`src/rtl/bus_arbiter_pkg.sv`:
```
// Shared bus definitions: widths, active-low levels, owner encoding and the per-master command bundle.
// Pure declarations, no timing; imported by the arbiter and its mux.
package bus_arbiter_pkg;

   localparam int BUS_ADDR_W  = 30;
   localparam int BUS_DATA_W  = 32;
   localparam int NUM_MASTERS = 4;

   localparam logic ENABLE_  = 1'b0;
   localparam logic DISABLE_ = 1'b1;

   typedef enum logic [1:0] {
      BUS_OWNER_MASTER_0 = 2'd0,
      BUS_OWNER_MASTER_1 = 2'd1,
      BUS_OWNER_MASTER_2 = 2'd2,
      BUS_OWNER_MASTER_3 = 2'd3
   } bus_owner_t;

   typedef struct packed {
      logic [BUS_ADDR_W-1:0] addr;
      logic                  as_;
      logic                  rw;
      logic [BUS_DATA_W-1:0] wr_dat;
   } bus_cmd_t;

   function automatic logic grant_level(input bus_owner_t owner, input bus_owner_t n);
      return (owner == n) ? ENABLE_ : DISABLE_;
   endfunction

endpackage

```
`src/rtl/bus_master_mux.sv`:
```
// Selects the owning master's address/strobe/direction/write-data onto the shared bus.
// Combinational, zero latency; no flow control, non-owners are ignored.
module bus_master_mux
   import bus_arbiter_pkg::*;
(
   input  bus_owner_t owner_i,
   input  bus_cmd_t   m0_cmd_i,
   input  bus_cmd_t   m1_cmd_i,
   input  bus_cmd_t   m2_cmd_i,
   input  bus_cmd_t   m3_cmd_i,
   output bus_cmd_t   bus_cmd_o
);

   always_comb begin
      bus_cmd_o = m0_cmd_i;
      case (owner_i)
         BUS_OWNER_MASTER_0: bus_cmd_o = m0_cmd_i;
         BUS_OWNER_MASTER_1: bus_cmd_o = m1_cmd_i;
         BUS_OWNER_MASTER_2: bus_cmd_o = m2_cmd_i;
         BUS_OWNER_MASTER_3: bus_cmd_o = m3_cmd_i;
         default:            bus_cmd_o = m0_cmd_i;
      endcase
   end

endmodule

```
`src/rtl/bus_arbiter.sv`:
```
// Four-master round-robin bus arbiter with parking and no pre-emption; grants decode a 2-bit owner register.
// Handover one cycle after the owner drops Req_; a holding owner blocks all others indefinitely.
module bus_arbiter
   import bus_arbiter_pkg::*;
(
   input  logic                  clk,
   input  logic                  reset_,

   input  logic                  M0BusReq_,
   input  logic                  M1BusReq_,
   input  logic                  M2BusReq_,
   input  logic                  M3BusReq_,

   output logic                  M0BusGrnt_,
   output logic                  M1BusGrnt_,
   output logic                  M2BusGrnt_,
   output logic                  M3BusGrnt_,

   input  logic [BUS_ADDR_W-1:0] M0BusAddr,
   input  logic [BUS_ADDR_W-1:0] M1BusAddr,
   input  logic [BUS_ADDR_W-1:0] M2BusAddr,
   input  logic [BUS_ADDR_W-1:0] M3BusAddr,

   input  logic                  M0BusAs_,
   input  logic                  M1BusAs_,
   input  logic                  M2BusAs_,
   input  logic                  M3BusAs_,

   input  logic                  M0BusRW,
   input  logic                  M1BusRW,
   input  logic                  M2BusRW,
   input  logic                  M3BusRW,

   input  logic [BUS_DATA_W-1:0] M0BusWrData,
   input  logic [BUS_DATA_W-1:0] M1BusWrData,
   input  logic [BUS_DATA_W-1:0] M2BusWrData,
   input  logic [BUS_DATA_W-1:0] M3BusWrData,

   output logic [BUS_ADDR_W-1:0] BusAddr,
   output logic                  BusAs_,
   output logic                  BusRW,
   output logic [BUS_DATA_W-1:0] BusWrData
);

   bus_owner_t                   owner_q;
   bus_owner_t                   owner_d;
   logic [NUM_MASTERS-1:0]       req_n;
   bus_cmd_t                     bus_cmd;

   assign req_n = {M3BusReq_, M2BusReq_, M1BusReq_, M0BusReq_};

   // Scan from farthest to nearest so the nearest requester (Owner+1) wins.
   always_comb begin
      logic [1:0] idx;
      owner_d = owner_q;
      idx     = owner_q;
      if (req_n[owner_q] == DISABLE_) begin
         for (int k = 3; k >= 1; k--) begin
            idx = owner_q + 2'(k);
            if (req_n[idx] == ENABLE_) begin
               owner_d = bus_owner_t'(idx);
            end
         end
      end
   end

   always_ff @(posedge clk or negedge reset_) begin
      if (!reset_) begin
         owner_q <= BUS_OWNER_MASTER_0;
      end else begin
         owner_q <= owner_d;
      end
   end

   assign M0BusGrnt_ = grant_level(owner_q, BUS_OWNER_MASTER_0);
   assign M1BusGrnt_ = grant_level(owner_q, BUS_OWNER_MASTER_1);
   assign M2BusGrnt_ = grant_level(owner_q, BUS_OWNER_MASTER_2);
   assign M3BusGrnt_ = grant_level(owner_q, BUS_OWNER_MASTER_3);

   bus_master_mux u_mux (
      .owner_i   (owner_q),
      .m0_cmd_i  ('{addr: M0BusAddr, as_: M0BusAs_, rw: M0BusRW, wr_dat: M0BusWrData}),
      .m1_cmd_i  ('{addr: M1BusAddr, as_: M1BusAs_, rw: M1BusRW, wr_dat: M1BusWrData}),
      .m2_cmd_i  ('{addr: M2BusAddr, as_: M2BusAs_, rw: M2BusRW, wr_dat: M2BusWrData}),
      .m3_cmd_i  ('{addr: M3BusAddr, as_: M3BusAs_, rw: M3BusRW, wr_dat: M3BusWrData}),
      .bus_cmd_o (bus_cmd)
   );

   assign BusAddr   = bus_cmd.addr;
   assign BusAs_    = bus_cmd.as_;
   assign BusRW     = bus_cmd.rw;
   assign BusWrData = bus_cmd.wr_dat;

endmodule

```
`config.mk`:
```
export PLATFORM = ihp-sg13g2
export DESIGN_NAME = bus_arbiter
export DESIGN_NICKNAME = d
export VERILOG_FILES = /design/src/rtl/bus_arbiter_pkg.sv /design/src/rtl/bus_master_mux.sv /design/src/rtl/bus_arbiter.sv
export SDC_FILE = /design/constraint.sdc
export NUM_CORES = 1
export LEC_CHECK = 0
export ABC_AREA = 1
export BUFFER_PORTS_ARGS = -buffer_cell sg13g2_buf_2
export CAP_MARGIN = 0
export CORE_UTILIZATION = 29
export DETAILED_ROUTE_END_ITERATION = 16
export PLACE_DENSITY_LB_ADDON = 0.15
export SLEW_MARGIN = 10
export SYNTH_ARGS = -nofsm -noshare
export SYNTH_HDL_FRONTEND = slang
export SYNTH_SLANG_ARGS = --single-unit
export TNS_END_PERCENT = 30
```
`constraint.sdc`:
```
create_clock -name clk -period 1.09 [get_ports clk]
set_input_delay 0.0545 -clock clk [delete_from_list [all_inputs] [get_ports clk]]
set_output_delay 0.0545 -clock clk [all_outputs]
set_load 0.02 [all_outputs]
```
# After elaboration in Yosys (flattened, before gate mapping)
# Index checks and enable logic that the tools add are counted.
# word_totals
output_inout_bits,68
word_cells,30
register_bits,2
# op_classes
muxes,16
addsub,3
n_eq_ne,4
order_cmp,4
reduce_logical,2
# ops
cell,n
one-hot mux 64 bit (4 select lines),1
"less-than comparator 2 x 3 -> 1 bit, second input constant",4
binary-select mux 1 bit (select 2 bit),4
2-to-1 mux 1 bit,8
2-to-1 mux 2 bit,3
"adder 2 bit, second input constant",2
"== test 2 bit, second input constant",2
"!= test 3 bit, second input constant",1
"adder 2 x 1 -> 2 bit, second input constant",1
"== test 2 x 1 -> 1 bit, second input constant",1
logical NOT 2 bit,1
AND reduction 2 bit,1

# Logic depth before layout (Yosys ltp)
# Gate-level depths: netlist of the first run.
# logic_depth
ltp_word,6
depth_mapped,9
mapped_depth_nobuf,9

# By module
# A second synthesis of the first run with hierarchy kept.
# hier_totals
hier_cells,600
area_unflattened_um2,6296.0
# by_module_without_submodules
module,cells_each,seq_area_each_um2,area_per_inst_um2,n_inst
bus_master_mux,554,0.0,5787.9,1
bus_arbiter,46,98.0,508.0,1

# Worst setup path before layout of the first run
# OpenSTA, ideal clock, no wires.
# synth_timing
path_type,reg2out
startpoint,reg owner_q[0]
endpoint,out BusAddr[11]
arrival_time_ns,0.861
path_slack_ns,0.174
path_stages_with_launch,7
cell_sequence,dfrbpq_1 -> nand2_2 -> inv_1 -> buf_4 -> buf_2 -> a22oi_1 -> nand2_1
# synth_via
elab_chain_len,2
word_cells_on_any_way,5
cone_classes,eq/ne (3); mux (1); reduce/logical (1)
# synth_rtl
element,line,text
from (decl),bus_arbiter.sv:45,bus_owner_t owner_q;
from (signal assigned),bus_arbiter.sv:71,owner_q <= owner_d;
== test 2 bit (tied with other cells),bus_master_mux.sv:16,case (owner_i)
one-hot mux 64 bit (4 select lines) (*),bus_master_mux.sv:16,
to (decl),bus_arbiter.sv:39,"output logic [BUS_ADDR_W-1:0] BusAddr,"
# Mark *: on every way between the ends. The rest lies on a longest branch, timed or not.

# Worst setup path after layout of the first run
# layout_timing
startpoint,reg owner_q[0]
endpoint,reg owner_q[0]
# layout_via
elab_chain_len,5
word_cells_on_any_way,16
cone_classes,add/sub (3); eq/ne (1); mux (11); reduce/logical (1)
# layout_rtl
element,line,text
adder 2 bit or adder 2 x 1 -> 2 bit (tied branches),bus_arbiter.sv:59,idx = owner_q + 2'(k);
binary-select mux 1 bit (select 2 bit),bus_arbiter.sv:60,if (req_n[idx] == ENABLE_) begin
2-to-1 mux 1 bit (implied by the code),bus_arbiter.sv:60,
!= test 3 bit (no source line) or 2-to-1 mux 2 bit (tied branches),n/a,
AND reduction 2 bit (no source line) or 2-to-1 mux 2 bit (tied branches),n/a,
# Parallel ways exist; a longest one is shown, timed or not. The select of a mux whose other input is x is not followed.
# A chain may end at the register's enable or synchronous reset.

==> results.rst, run 1 <==
.. list-table::
   :header-rows: 1

   * - Metric
     - Value
   * - Cell Count, Final, Fillers Out
     - around 650
   * - Combined global-route utilization of all metal layers
     - 14.5%
   * - Library cell used as clock root buffer
     - buf_4
   * - Total number of tap cells
     - 0
   * - Largest family of logic cells by synthesized area
     - compound AO/OA/AOI/OAI gates
   * - Number of max-fanout violations in the final report
     - 0
   * - Largest net degree at the start of global routing
     - 9
   * - Summed instance area of the synthesized netlist
     - 2680 um^2
   * - Outcome
     - complete, but fails checks
   * - Number of sinks on the clock net
     - 2
   * - Number of synthesized register bits
     - 2
   * - Antenna Nets Post-Route
     - 0
   * - Fmax
     - 904 MHz
   * - Max Root-Sink Buffers
     - 2
   * - Number of flip-flops in the largest register
     - 2
   * - Area enclosed by the die boundary
     - 17200 um^2
   * - Hold Fails Final Rpt
     - 0
   * - Fraction of final layout cells sized beyond drive strength 1
     - 62.9%
   * - Clock group share of total power
     - 1.8%
   * - Die Y-Extent
     - 131 um
   * - Internal power
     - 3.67 mW
   * - Setup-violating endpoint count in the final report
     - 1
   * - Router iterations before antenna repair
     - 4
   * - Max rail drop VDD
     - 22200 uV
   * - Required time of the worst setup path
     - ~1.1 ns
   * - Class of the most critical setup path
     - reg -> reg
   * - Startpoint kind of the worst setup timing path
     - flop
   * - Post-layout util
     - between 70 and 80%
   * - Vias
     - 3767
   * - First-pass GRT wire length
     - 27.3 mm
   * - Static leakage
     - 226 nW
   * - Area fraction in compound gates after synthesis
     - approximately 54%
   * - CORE AREA
     - 9030 um^2
   * - Slew HR
     - 93.9%
   * - Worst setup slack after layout
     - -0.0162 ns
   * - Slew of the pin with the lowest slew margin
     - 0.152 ns
   * - Largest driver fanout on the critical path
     - 5
   * - Worst R2R Start
     - owner_q[0]
   * - Crit. End Element
     - flop
   * - Top cell family by delay on the critical path
     - simple AND/OR/NAND/NOR gates
   * - Switching fraction of total power
     - 50.9%
   * - H-Tree Depth
     - 1
   * - Place WS
     - 0.0159 ns
   * - RSZ-0062 raised after global routing
     - true
   * - Final clock skew
     - around 0.0014 ns
   * - Part of the total power dissipated in sequential elements
     - around 2.8%
   * - Count of fill cells added during filler insertion
     - 447
   * - Placed inst area
     - 5880 um^2
   * - Share of the synthesized netlist area taken by xor and xnor gates
     - 0%
   * - Worst-path clk slew
     - 0.03 ns
   * - Arrival time of the worst setup path
     - roughly 1.1 ns
   * - Sequential share of the synthesized area
     - 3.66%
   * - Slowest CP cell
     - dfrbpq_2
   * - Clock latency on the worst-skew pair
     - 0.15 ns
   * - Num CTS Buffers
     - 3
   * - Launch point of the critical path
     - owner_q[0]
   * - Cells along the critical path
     - nor2_2, buf_8, buf_2, inv_1, nand2_1, nand2_2, nand3_1, nand3_1, nand2_2
   * - Reg with most FFs
     - owner_q
   * - Die width
     - 131 um
   * - Post-synthesis mux area share
     - 0%
   * - Top Ports
     - 330
   * - Basic-gate share of the synthesized area counting and, or, nand and nor cells
     - 28.8%
   * - FF/Latch Area
     - ~100 um^2
   * - CP max stage delay
     - about 0.24 ns
   * - Failing checks
     - setup timing
   * - Post-layout nets
     - 911
   * - Initial cell density of the core
     - just under 30%
   * - Via count of the first global-routing pass
     - approximately 3500
   * - Initial detailed-routing violation count
     - 342
   * - Final HPWL from detailed placement
     - 17.3 mm
   * - Ys Warns
     - 1
   * - Net Sw Power
     - around 3.8 mW
   * - Antenna violations before repair
     - 0
   * - Yosys Chip Area
     - 2680 um^2
   * - Logic pwr share
     - 95.4%
   * - Registers with the most flip-flops
     - owner_q (2)
   * - WL per Instance
     - 31.2 um
   * - Multi-input combinational cell area
     - 2240 um^2
   * - Number of inserted diodes
     - 0
   * - Class of the tightest hold or removal check
     - in -> async
   * - Number of slew-limit violations in the final report
     - 0
   * - Count of unique library cells instantiated by Yosys
     - 19
   * - Final weighted congestion in routability-driven placement
     - 0.681
   * - Final clock period utilization by the worst path
     - 101%
   * - CP bufs+invs
     - 3
   * - Post-route minimum period
     - 1.11 ns
   * - Post-synthesis net count
     - between 500 and 600
   * - Total power after layout
     - 7.46 mW
   * - Wire length reported by the detailed router
     - 20.2 mm
   * - Leftover overflow at the end of global routing
     - 0
   * - Routed via count divided by cell count
     - 5.82
   * - Finished layout cell area
     - ~6600 um^2
   * - Number of I/O port buffers
     - 329
   * - Number of rows created at floorplan
     - 25
   * - TritonCTS clock tree
     - built
   * - Number of max-capacitance violations reported
     - 0
   * - Mean instance size in the synthesized netlist
     - between 9 and 10 um^2
   * - Cell count after synthesis
     - 272
   * - DRC violation count after routing
     - 0
   * - Post-placement cell count
     - 624
   * - Signed area change from the synthesized netlist to the final layout
     - 147%
   * - Power per standard cell area
     - 1120 nW/um^2
[layout by cell type (no fill, tap or decap)]
master    Yosys  routed
nand2_2       5      11
buf_16        1       2
buf_8         1      34
inv_2         0       2
nand3_1       4       4
nor2_2        3       4
nor2_1        5       4
inv_4         1       1
o21ai_1       2       2
nor2b_2       1       1
nand2_1      80      74
inv_1         7       5
nor2b_1       1       1
buf_1         2      18
buf_4         3       8
dfrbpq_2      0       2
a21oi_1       3       3
nand2b_1      1       1
a22oi_1     128     128
buf_2        22     342
[metal layers]
| metal | up-vias | track usage [%] | wire (um) |
|---|---|---|---|
| Metal1 | 1805 | - | - |
| Metal2 | 1753 | 35.6 | 9980 |
| Metal3 | 205 | 23.6 | 9050 |
| Metal4 | 4 | 0.137 | 1110 |
| Metal5 | - | 0 | 29 |
[worst reg2reg max path, stage delays in order, from the launching register on]
cell and delay [ns]:
dfrbpq_2 0.24, nor2_2 0.07, buf_8 0.09, buf_2 0.08, inv_1 0.05, nand2_1 0.07
nand2_2 0.06, nand3_1 0.15, nand3_1 0.11, nand2_2 0.07
[area by class of cell]
class                      instances  share of cell area (%)
inverter                           8                   0.793
sequential                         2                    1.53
timing repair buffer             401                    63.3
multi-input combinational        233                    33.7
clock buffer                       3                   0.657
[power by group through the flow]
| stage | Combinational, mW | Clock, mW | Sequential, mW |
|---|---|---|---|
| 2_1_floorplan | 3.28 | 0 | 0.201 |
| 3_3_place_gp | 5.70 | 0 | 0.199 |
| 3_5_place_dp | 5.74 | 0 | 0.205 |
| 4_1_cts | 5.99 | 0.133 | 0.205 |
| 5_1_grt | 7.55 | 0.141 | 0.217 |
| 6_report | 7.11 | 0.134 | 0.212 |
[cells in the mapped netlist (all sizes together)]
| cell | instances | area (um^2) |
|---|---|---|
| a22oi | 128 | 1390 |
| nand2 | 85 | 635 |
| buf | 29 | 327 |
| inv | 8 | 49.0 |
| nor2 | 8 | 68.9 |
| nand3 | 4 | 36.3 |
| a21oi | 3 | 27.2 |
| dfrbpq | 2 | 98.0 |
| nor2b | 2 | 21.8 |
| o21ai | 2 | 18.1 |
| nand2b | 1 | 9.07 |
[kinds of logic after synthesis]
kind of cell | count (synthesis)
AO/OA/AOI/OAI | 133
buffers and inverters | 37
flip-flops | 2
AND/OR/NAND/NOR | 100
[stage by stage]
step	hold WS, ns	setup TNS [ns]
finish	0.0857	-0.0162
global route	0.0812	-0.403
CTS	0.0807	0
detailed placement	0.236	0
global placement	0.235	0
floorplan	0.152	0
[worst paths after layout]
| check | depth (start not counted) | endpoint | slack, ns |
|---|---|---|---|
| worst max-delay path | 9 | owner_q[0] | -0.02 |
| worst min-delay path | 1 | owner_q[0] | 0.09 |
| worst max register to register | 9 | owner_q[0] | -0.02 |
| worst min register to register | 2 | owner_q[1] | 0.40 |
| max in group asynchronous | 1 | owner_q[1] | 0.98 |
| min in group clk | 4 | BusWrData[6] | 0.34 |
[what timing repair did]
action / CTS / global route
setup endpoints to repair: 61 / 62
pin swaps: 2 / 20
setup buffers: 7 / 14
hold buffers: 0 / 0
resized for setup: 16 / 70
(Power assumes the default switching activity.)
==> inputs of run 2 (changes only) <==
--- a/constraint.sdc
+++ b/constraint.sdc
@@ -3,2 +3,2 @@
 set_output_delay 0.0545 -clock clk [all_outputs]
-set_load 0.02 [all_outputs]
+set_load 0.005 [all_outputs]
==> results.rst, run 2 (same netlist as run 1, synthesis figures left out) <==
.. list-table::
   :header-rows: 1

   * - Metric
     - Value
   * - Outcome
     - finished clean
   * - Wire length reported by the detailed router
     - 20.0 mm (-0.77%)
   * - Required time of the worst setup path
     - 1.12 ns (about the same)
   * - Die Y-Extent
     - 131 um (unchanged)
   * - CORE AREA
     - 9030 um^2 (unchanged)
   * - Vias
     - 3782 (+0.40%)
   * - Largest net degree at the start of global routing
     - 9 (unchanged)
   * - RSZ-0062 raised after global routing
     - true
   * - TritonCTS clock tree
     - built
   * - Final HPWL from detailed placement
     - 17.4 mm (+0.37%)
   * - Number of rows created at floorplan
     - 25 (unchanged)
   * - Number of sinks on the clock net
     - 2 (unchanged)
   * - Power per standard cell area
     - 929 nW/um^2 (-17%)
   * - Largest driver fanout on the critical path
     - 8 (+3)
   * - Initial cell density of the core
     - 29.7% (unchanged)
   * - H-Tree Depth
     - 1 (unchanged)
   * - Library cell used as clock root buffer
     - buf_4
   * - Worst setup slack after layout
     - 0.0142 ns (+0.0304 ns)
   * - Number of I/O port buffers
     - 329 (unchanged)
   * - Signed area change from the synthesized netlist to the final layout
     - 137%
   * - Antenna violations before repair
     - 0 (unchanged)
   * - Combined global-route utilization of all metal layers
     - 14.6% (+0.10 points)
   * - Class of the most critical setup path
     - reg -> reg
   * - Initial detailed-routing violation count
     - 376 (+9.9%)
   * - Die width
     - 131 um (unchanged)
   * - Clock latency on the worst-skew pair
     - 0.15 ns (about the same)
   * - Placed inst area
     - 5800 um^2 (-1.4%)
   * - Num CTS Buffers
     - 3 (unchanged)
   * - Static leakage
     - 232 nW (+2.7%)
   * - Leftover overflow at the end of global routing
     - 0 (unchanged)
   * - Max rail drop VDD
     - 16500 uV (-26%)
   * - Reg-to-reg slack, setup
     - 0.01 ns (+0.03 ns)
   * - Number of max-fanout violations in the final report
     - 0 (unchanged)
   * - Cell Count, Final, Fillers Out
     - 642 (-0.77%)
   * - Startpoint kind of the worst setup timing path
     - flop
   * - Most common cell after layout, fill and taps aside
     - buf_2
   * - Slew of the pin with the lowest slew margin
     - 0.151 ns (-0.00123 ns)
   * - WL per Instance
     - 31.2 um (about the same)
   * - Final clock period utilization by the worst path
     - 98.7% (-2.8 points)
   * - Area enclosed by the die boundary
     - 17200 um^2 (unchanged)
   * - Top Ports
     - 330 (unchanged)
   * - Fraction of final layout cells sized beyond drive strength 1
     - 60.6% (-2.3 points)
   * - Final weighted congestion in routability-driven placement
     - 0.702 (+3.1%)
   * - Final clock skew
     - 0.000623 ns (-0.000758 ns)
   * - Final setup TNS
     - 0 ns (+0.0162 ns)
   * - Slew HR
     - 94.0% (about the same)
   * - Number of slew-limit violations in the final report
     - 0 (unchanged)
   * - Count of fill cells added during filler insertion
     - 475 (+6.3%)
   * - Via count of the first global-routing pass
     - 3654 (+3.9%)
   * - Hold Fails Final Rpt
     - 0 (unchanged)
   * - Crit. End Element
     - flop
   * - DRC violation count after routing
     - 0 (unchanged)
   * - Router iterations before antenna repair
     - 5 (+1)
   * - Commonest non-fill, non-tap cells in the layout
     - buf_2 (338), a22oi_1 (128), nand2_1 (79), buf_1 (26), buf_8 (20)
   * - Setup-violating endpoint count in the final report
     - 0 (-1)
   * - First-pass GRT wire length
     - 27.6 mm (+1.2%)
   * - Routed via count divided by cell count
     - 5.89 (+1.2%)
   * - Max Root-Sink Buffers
     - 2 (unchanged)
   * - Post-layout util
     - 70.3% (-3.2 points)
   * - Multi-input combinational cell area
     - 2220 um^2 (-0.81%)
   * - Place WS
     - 0.0152 ns (-0.000616 ns)
   * - FF/Latch Area
     - 102 um^2 (unchanged)
   * - Post-route minimum period
     - 1.08 ns (-0.0304 ns)
   * - Number of inserted diodes
     - 0 (unchanged)
   * - Class of the tightest hold or removal check
     - in -> async
   * - Post-layout nets
     - 906 (-0.55%)
   * - Fmax
     - 930 MHz (+2.8%)
   * - Hold buffer count at CTS
     - 0 (unchanged)
   * - Number of flip-flops in the largest register
     - 2 (unchanged)
   * - Reg with most FFs
     - owner_q
   * - Total number of tap cells
     - 0 (unchanged)
   * - Number of max-capacitance violations reported
     - 0 (unchanged)
   * - Worst-path clk slew
     - 0.02 ns (about the same)
   * - Antenna Nets Post-Route
     - 0 (unchanged)
   * - Finished layout cell area
     - 6350 um^2 (-4.3%)
   * - Arrival time of the worst setup path
     - 1.11 ns (-0.03 ns)
   * - Post-placement cell count
     - 623 (-0.16%)
   * - Registers with the most flip-flops
     - owner_q (2)
[run 2: worst max-delay path: stages (launching register included)]
cell and delay, ns:
dfrbpq_2 0.23, buf_8 0.10, buf_4 0.10, nand2_1 0.07
nand2_1 0.06, nand2_1 0.06, nand2_1 0.05, nor2b_2 0.14
nand3_1 0.10, nand2_1 0.05
[run 2: area by class of cell]
class / instances / share of cell area (%)
timing repair buffer: 396 / 61.9
multi-input combinational: 233 / 34.9
sequential: 2 / 1.60
inverter: 8 / 0.829
clock buffer: 3 / 0.686
[run 2: per-layer routing]
metal | wire length [um] | GRT usage (%) | vias up
Metal1 | - | - | 1797
Metal2 | 9920 | 35.8 | 1782
Metal5 | 0 | 0 | -
Metal4 | 1070 | 0.384 | 0
Metal3 | 9020 | 23.6 | 203
[run 2: worst paths after layout]
| kind | start | depth (start not counted) | endpoint |
|---|---|---|---|
| worst max-delay path | owner_q[0] | 9 | owner_q[0] |
| worst min-delay path | reset_ | 1 | owner_q[1] |
| worst max register to register | owner_q[0] | 9 | owner_q[0] |
| worst min register to register | owner_q[0] | 2 | owner_q[0] |
| max in group asynchronous | reset_ | 1 | owner_q[0] |
| min in group clk | M1BusReq_ | 5 | owner_q[1] |
[run 2: metrics by stage]
| stage | hold slack (ns) | power (mW) |
|---|---|---|
| 2_1_floorplan | 0.152 | 2.55 |
| 3_3_place_gp | 0.233 | 4.79 |
| 3_5_place_dp | 0.231 | 4.86 |
| 4_1_cts | 0.0746 | 5.10 |
| 5_1_grt | 0.0738 | 6.31 |
| 6_report | 0.0772 | 5.90 |
[run 2: repair_timing]
| action | CTS | global route |
|---|---|---|
| gates cloned | 0 | 0 |
| pin swaps | 0 | 10 |
| endpoints found under the setup margin | 63 | 62 |
| setup buffers | 3 | 13 |
| gates resized for setup | 15 | 50 |
[run 2: where the power goes]
group	switching [mW]	internal [mW]
Combinational	2.67	2.88
Clock	0.0322	0.0996
Sequential	0.0487	0.164
Total	2.75	3.14
==> inputs of run 3 (changes only) <==
CORE_ASPECT_RATIO = 2   (was not set)
==> results.rst, run 3 (same netlist as run 1, synthesis figures left out) <==
.. list-table::
   :header-rows: 1

   * - Metric
     - Value
   * - Final clock skew
     - 0.00188 ns (+0.00126 ns)
   * - Outcome
     - complete, but fails checks
   * - Arrival time of the worst setup path
     - 1.04 ns (-0.07 ns)
   * - Max rail drop VDD
     - 20200 uV (+23%)
   * - Power per standard cell area
     - 921 nW/um^2 (-0.93%)
   * - Post-layout nets
     - 904 (-0.22%)
   * - TritonCTS clock tree
     - built
   * - Die width
     - 103 um (-21%)
   * - Signed area change from the synthesized netlist to the final layout
     - 134%
   * - Clock latency on the worst-skew pair
     - 0.15 ns (about the same)
   * - Max Root-Sink Buffers
     - 2 (unchanged)
   * - Num CTS Buffers
     - 3 (unchanged)
   * - Slew HR
     - 92.3% (-1.7 points)
   * - DRC violation count after routing
     - 0 (unchanged)
   * - Leftover overflow at the end of global routing
     - 0 (unchanged)
   * - Count of fill cells added during filler insertion
     - 506 (+6.5%)
   * - CORE AREA
     - 8950 um^2 (-0.80%)
   * - Number of I/O port buffers
     - 329 (unchanged)
   * - Number of max-fanout violations in the final report
     - 0 (unchanged)
   * - Crit. End Element
     - primary output
   * - Number of sinks on the clock net
     - 2 (unchanged)
   * - Slew of the pin with the lowest slew margin
     - 0.193 ns (+0.0421 ns)
   * - Clock group share of total power
     - 2.3% (about the same)
   * - Routed via count divided by cell count
     - 5.81 (-1.3%)
   * - Antenna Nets Post-Route
     - 0 (unchanged)
   * - Logic pwr share
     - 94.0% (-0.2 points)
   * - Post-placement cell count
     - 622 (-0.16%)
   * - Fmax
     - 914 MHz (-1.6%)
   * - Registers with the most flip-flops
     - owner_q (2)
   * - Number of rows created at floorplan
     - 35 (+40%)
   * - Class of the most critical setup path
     - reg -> out
   * - Class of the tightest hold or removal check
     - in -> async
   * - Final clock period utilization by the worst path
     - 100% (+1.6 points)
   * - Library cell used as clock root buffer
     - buf_4
   * - Initial cell density of the core
     - 30.0% (+0.24 points)
   * - Wire length reported by the detailed router
     - 19.7 mm (-1.4%)
   * - Commonest non-fill, non-tap cells in the layout
     - buf_2 (346), a22oi_1 (128), nand2_1 (79), buf_1 (20)
   * - Worst setup slack after layout
     - -0.00355 ns (-0.0178 ns)
   * - Net Sw Power
     - 2.69 mW (-2.5%)
   * - Combined global-route utilization of all metal layers
     - 14.3% (-0.26 points)
   * - Number of inserted diodes
     - 0 (unchanged)
   * - Via count of the first global-routing pass
     - 3577 (-2.1%)
   * - Part of the total power dissipated in sequential elements
     - 3.8% (+0.2 points)
   * - Final setup TNS
     - -0.00355 ns (-0.00355 ns)
   * - Router iterations before antenna repair
     - 4 (-1)
   * - Internal power
     - 3.09 mW (-1.8%)
   * - Failing checks
     - setup timing
   * - Reg with most FFs
     - owner_q
   * - Most common cell after layout, fill and taps aside
     - buf_2
   * - Fraction of final layout cells sized beyond drive strength 1
     - 61.3% (+0.66 points)
   * - Largest net degree at the start of global routing
     - 9 (unchanged)
   * - Number of slew-limit violations in the final report
     - 0 (unchanged)
   * - Final HPWL from detailed placement
     - 17.5 mm (+0.35%)
   * - H-Tree Depth
     - 1 (unchanged)
   * - Vias
     - 3721 (-1.6%)
   * - Top Ports
     - 330 (unchanged)
   * - Antenna violations before repair
     - 0 (unchanged)
   * - Worst-path clk slew
     - 0.03 ns (about the same)
   * - Switching fraction of total power
     - 46.5% (-0.16 points)
   * - Largest driver fanout on the critical path
     - 6 (-2)
   * - WL per Instance
     - 30.8 um (-1.1%)
   * - Startpoint kind of the worst setup timing path
     - flop
   * - Post-layout util
     - 70.0% (-0.28 points)
   * - Number of flip-flops in the largest register
     - 2 (unchanged)
   * - Static leakage
     - 221 nW (-4.4%)
   * - Final weighted congestion in routability-driven placement
     - 0.677 (-3.6%)
   * - Hold buffer count at CTS
     - 0 (unchanged)
   * - Required time of the worst setup path
     - 1.04 ns (-0.08 ns)
   * - RSZ-0062 raised after global routing
     - true
   * - Die Y-Extent
     - 171 um (+30%)
   * - Post-route minimum period
     - 1.09 ns (+0.0178 ns)
   * - Initial detailed-routing violation count
     - 271 (-28%)
   * - First-pass GRT wire length
     - 26.8 mm (-2.9%)
   * - Total number of tap cells
     - 0 (unchanged)
   * - Area enclosed by the die boundary
     - 17600 um^2 (+2.4%)
   * - Setup-violating endpoint count in the final report
     - 1 (+1)
   * - Cell Count, Final, Fillers Out
     - 640 (-0.31%)
   * - Hold Fails Final Rpt
     - 0 (unchanged)
   * - Number of max-capacitance violations reported
     - 0 (unchanged)
## run 3: final timing paths
kind	startpoint	slack (ns)	end	cells after the start
worst max-delay path	owner_q[1]	-0.004	BusAddr[22]	6
worst min-delay path	reset_	0.08	owner_q[1]	1
worst max register to register	owner_q[1]	0.03	owner_q[0]	9
worst min register to register	owner_q[0]	0.42	owner_q[0]	3
max in group asynchronous	reset_	0.99	owner_q[0]	1
min in group clk	M1BusReq_	0.30	owner_q[1]	5
## run 3: layer usage
metal   wire, um  track usage (%)  vias to the layer above
Metal2     10500             37.8                     1731
Metal4      1250            0.957                        0
Metal5         0                0                        -
Metal1         -                -                     1791
Metal3      7990             20.9                      199
## run 3: final cells by class
cell class                      count  area (um^2)  share of cell area, %
Timing Repair Buffer              394         3860                   61.5
Clock buffer                        3         43.5                  0.694
Sequential cell                     2          102                   1.62
Inverter                            8         50.8                  0.810
Multi-Input combinational cell    233         2220                   35.4
## run 3: per-stage QoR
stage	hold WS, ns	setup WS [ns]	area (um^2)	power [mW]
6_report	0.0757	-0.00355	6270	5.77
5_1_grt	0.0737	-0.0654	6270	6.21
4_1_cts	0.0744	0.00249	5950	5.14
3_5_place_dp	0.233	0.0119	5810	4.86
3_3_place_gp	0.231	0.0161	5810	4.78
2_1_floorplan	0.152	0.188	2680	2.55
## run 3: critical path, stage by stage (launching register included)
cell      delay (ns)
dfrbpq_2        0.22
nor2_2          0.19
buf_8           0.13
buf_1           0.11
a22oi_1         0.10
nand2_1         0.05
buf_2           0.08
## run 3: power groups by stage
| stage | Sequential (mW) | Combinational (mW) | Clock (mW) |
|---|---|---|---|
| 2_1_floorplan | 0.201 | 2.35 | 0 |
| 3_3_place_gp | 0.210 | 4.57 | 0 |
| 3_5_place_dp | 0.209 | 4.65 | 0 |
| 4_1_cts | 0.210 | 4.80 | 0.133 |
| 5_1_grt | 0.218 | 5.85 | 0.143 |
| 6_report | 0.217 | 5.42 | 0.132 |
## run 3: timing repair
action	CTS	global route
resized for setup	13	44
hold endpoints to repair	0	0
endpoints found under the setup margin	65	66
setup buffers	6	9
pin swaps	1	10
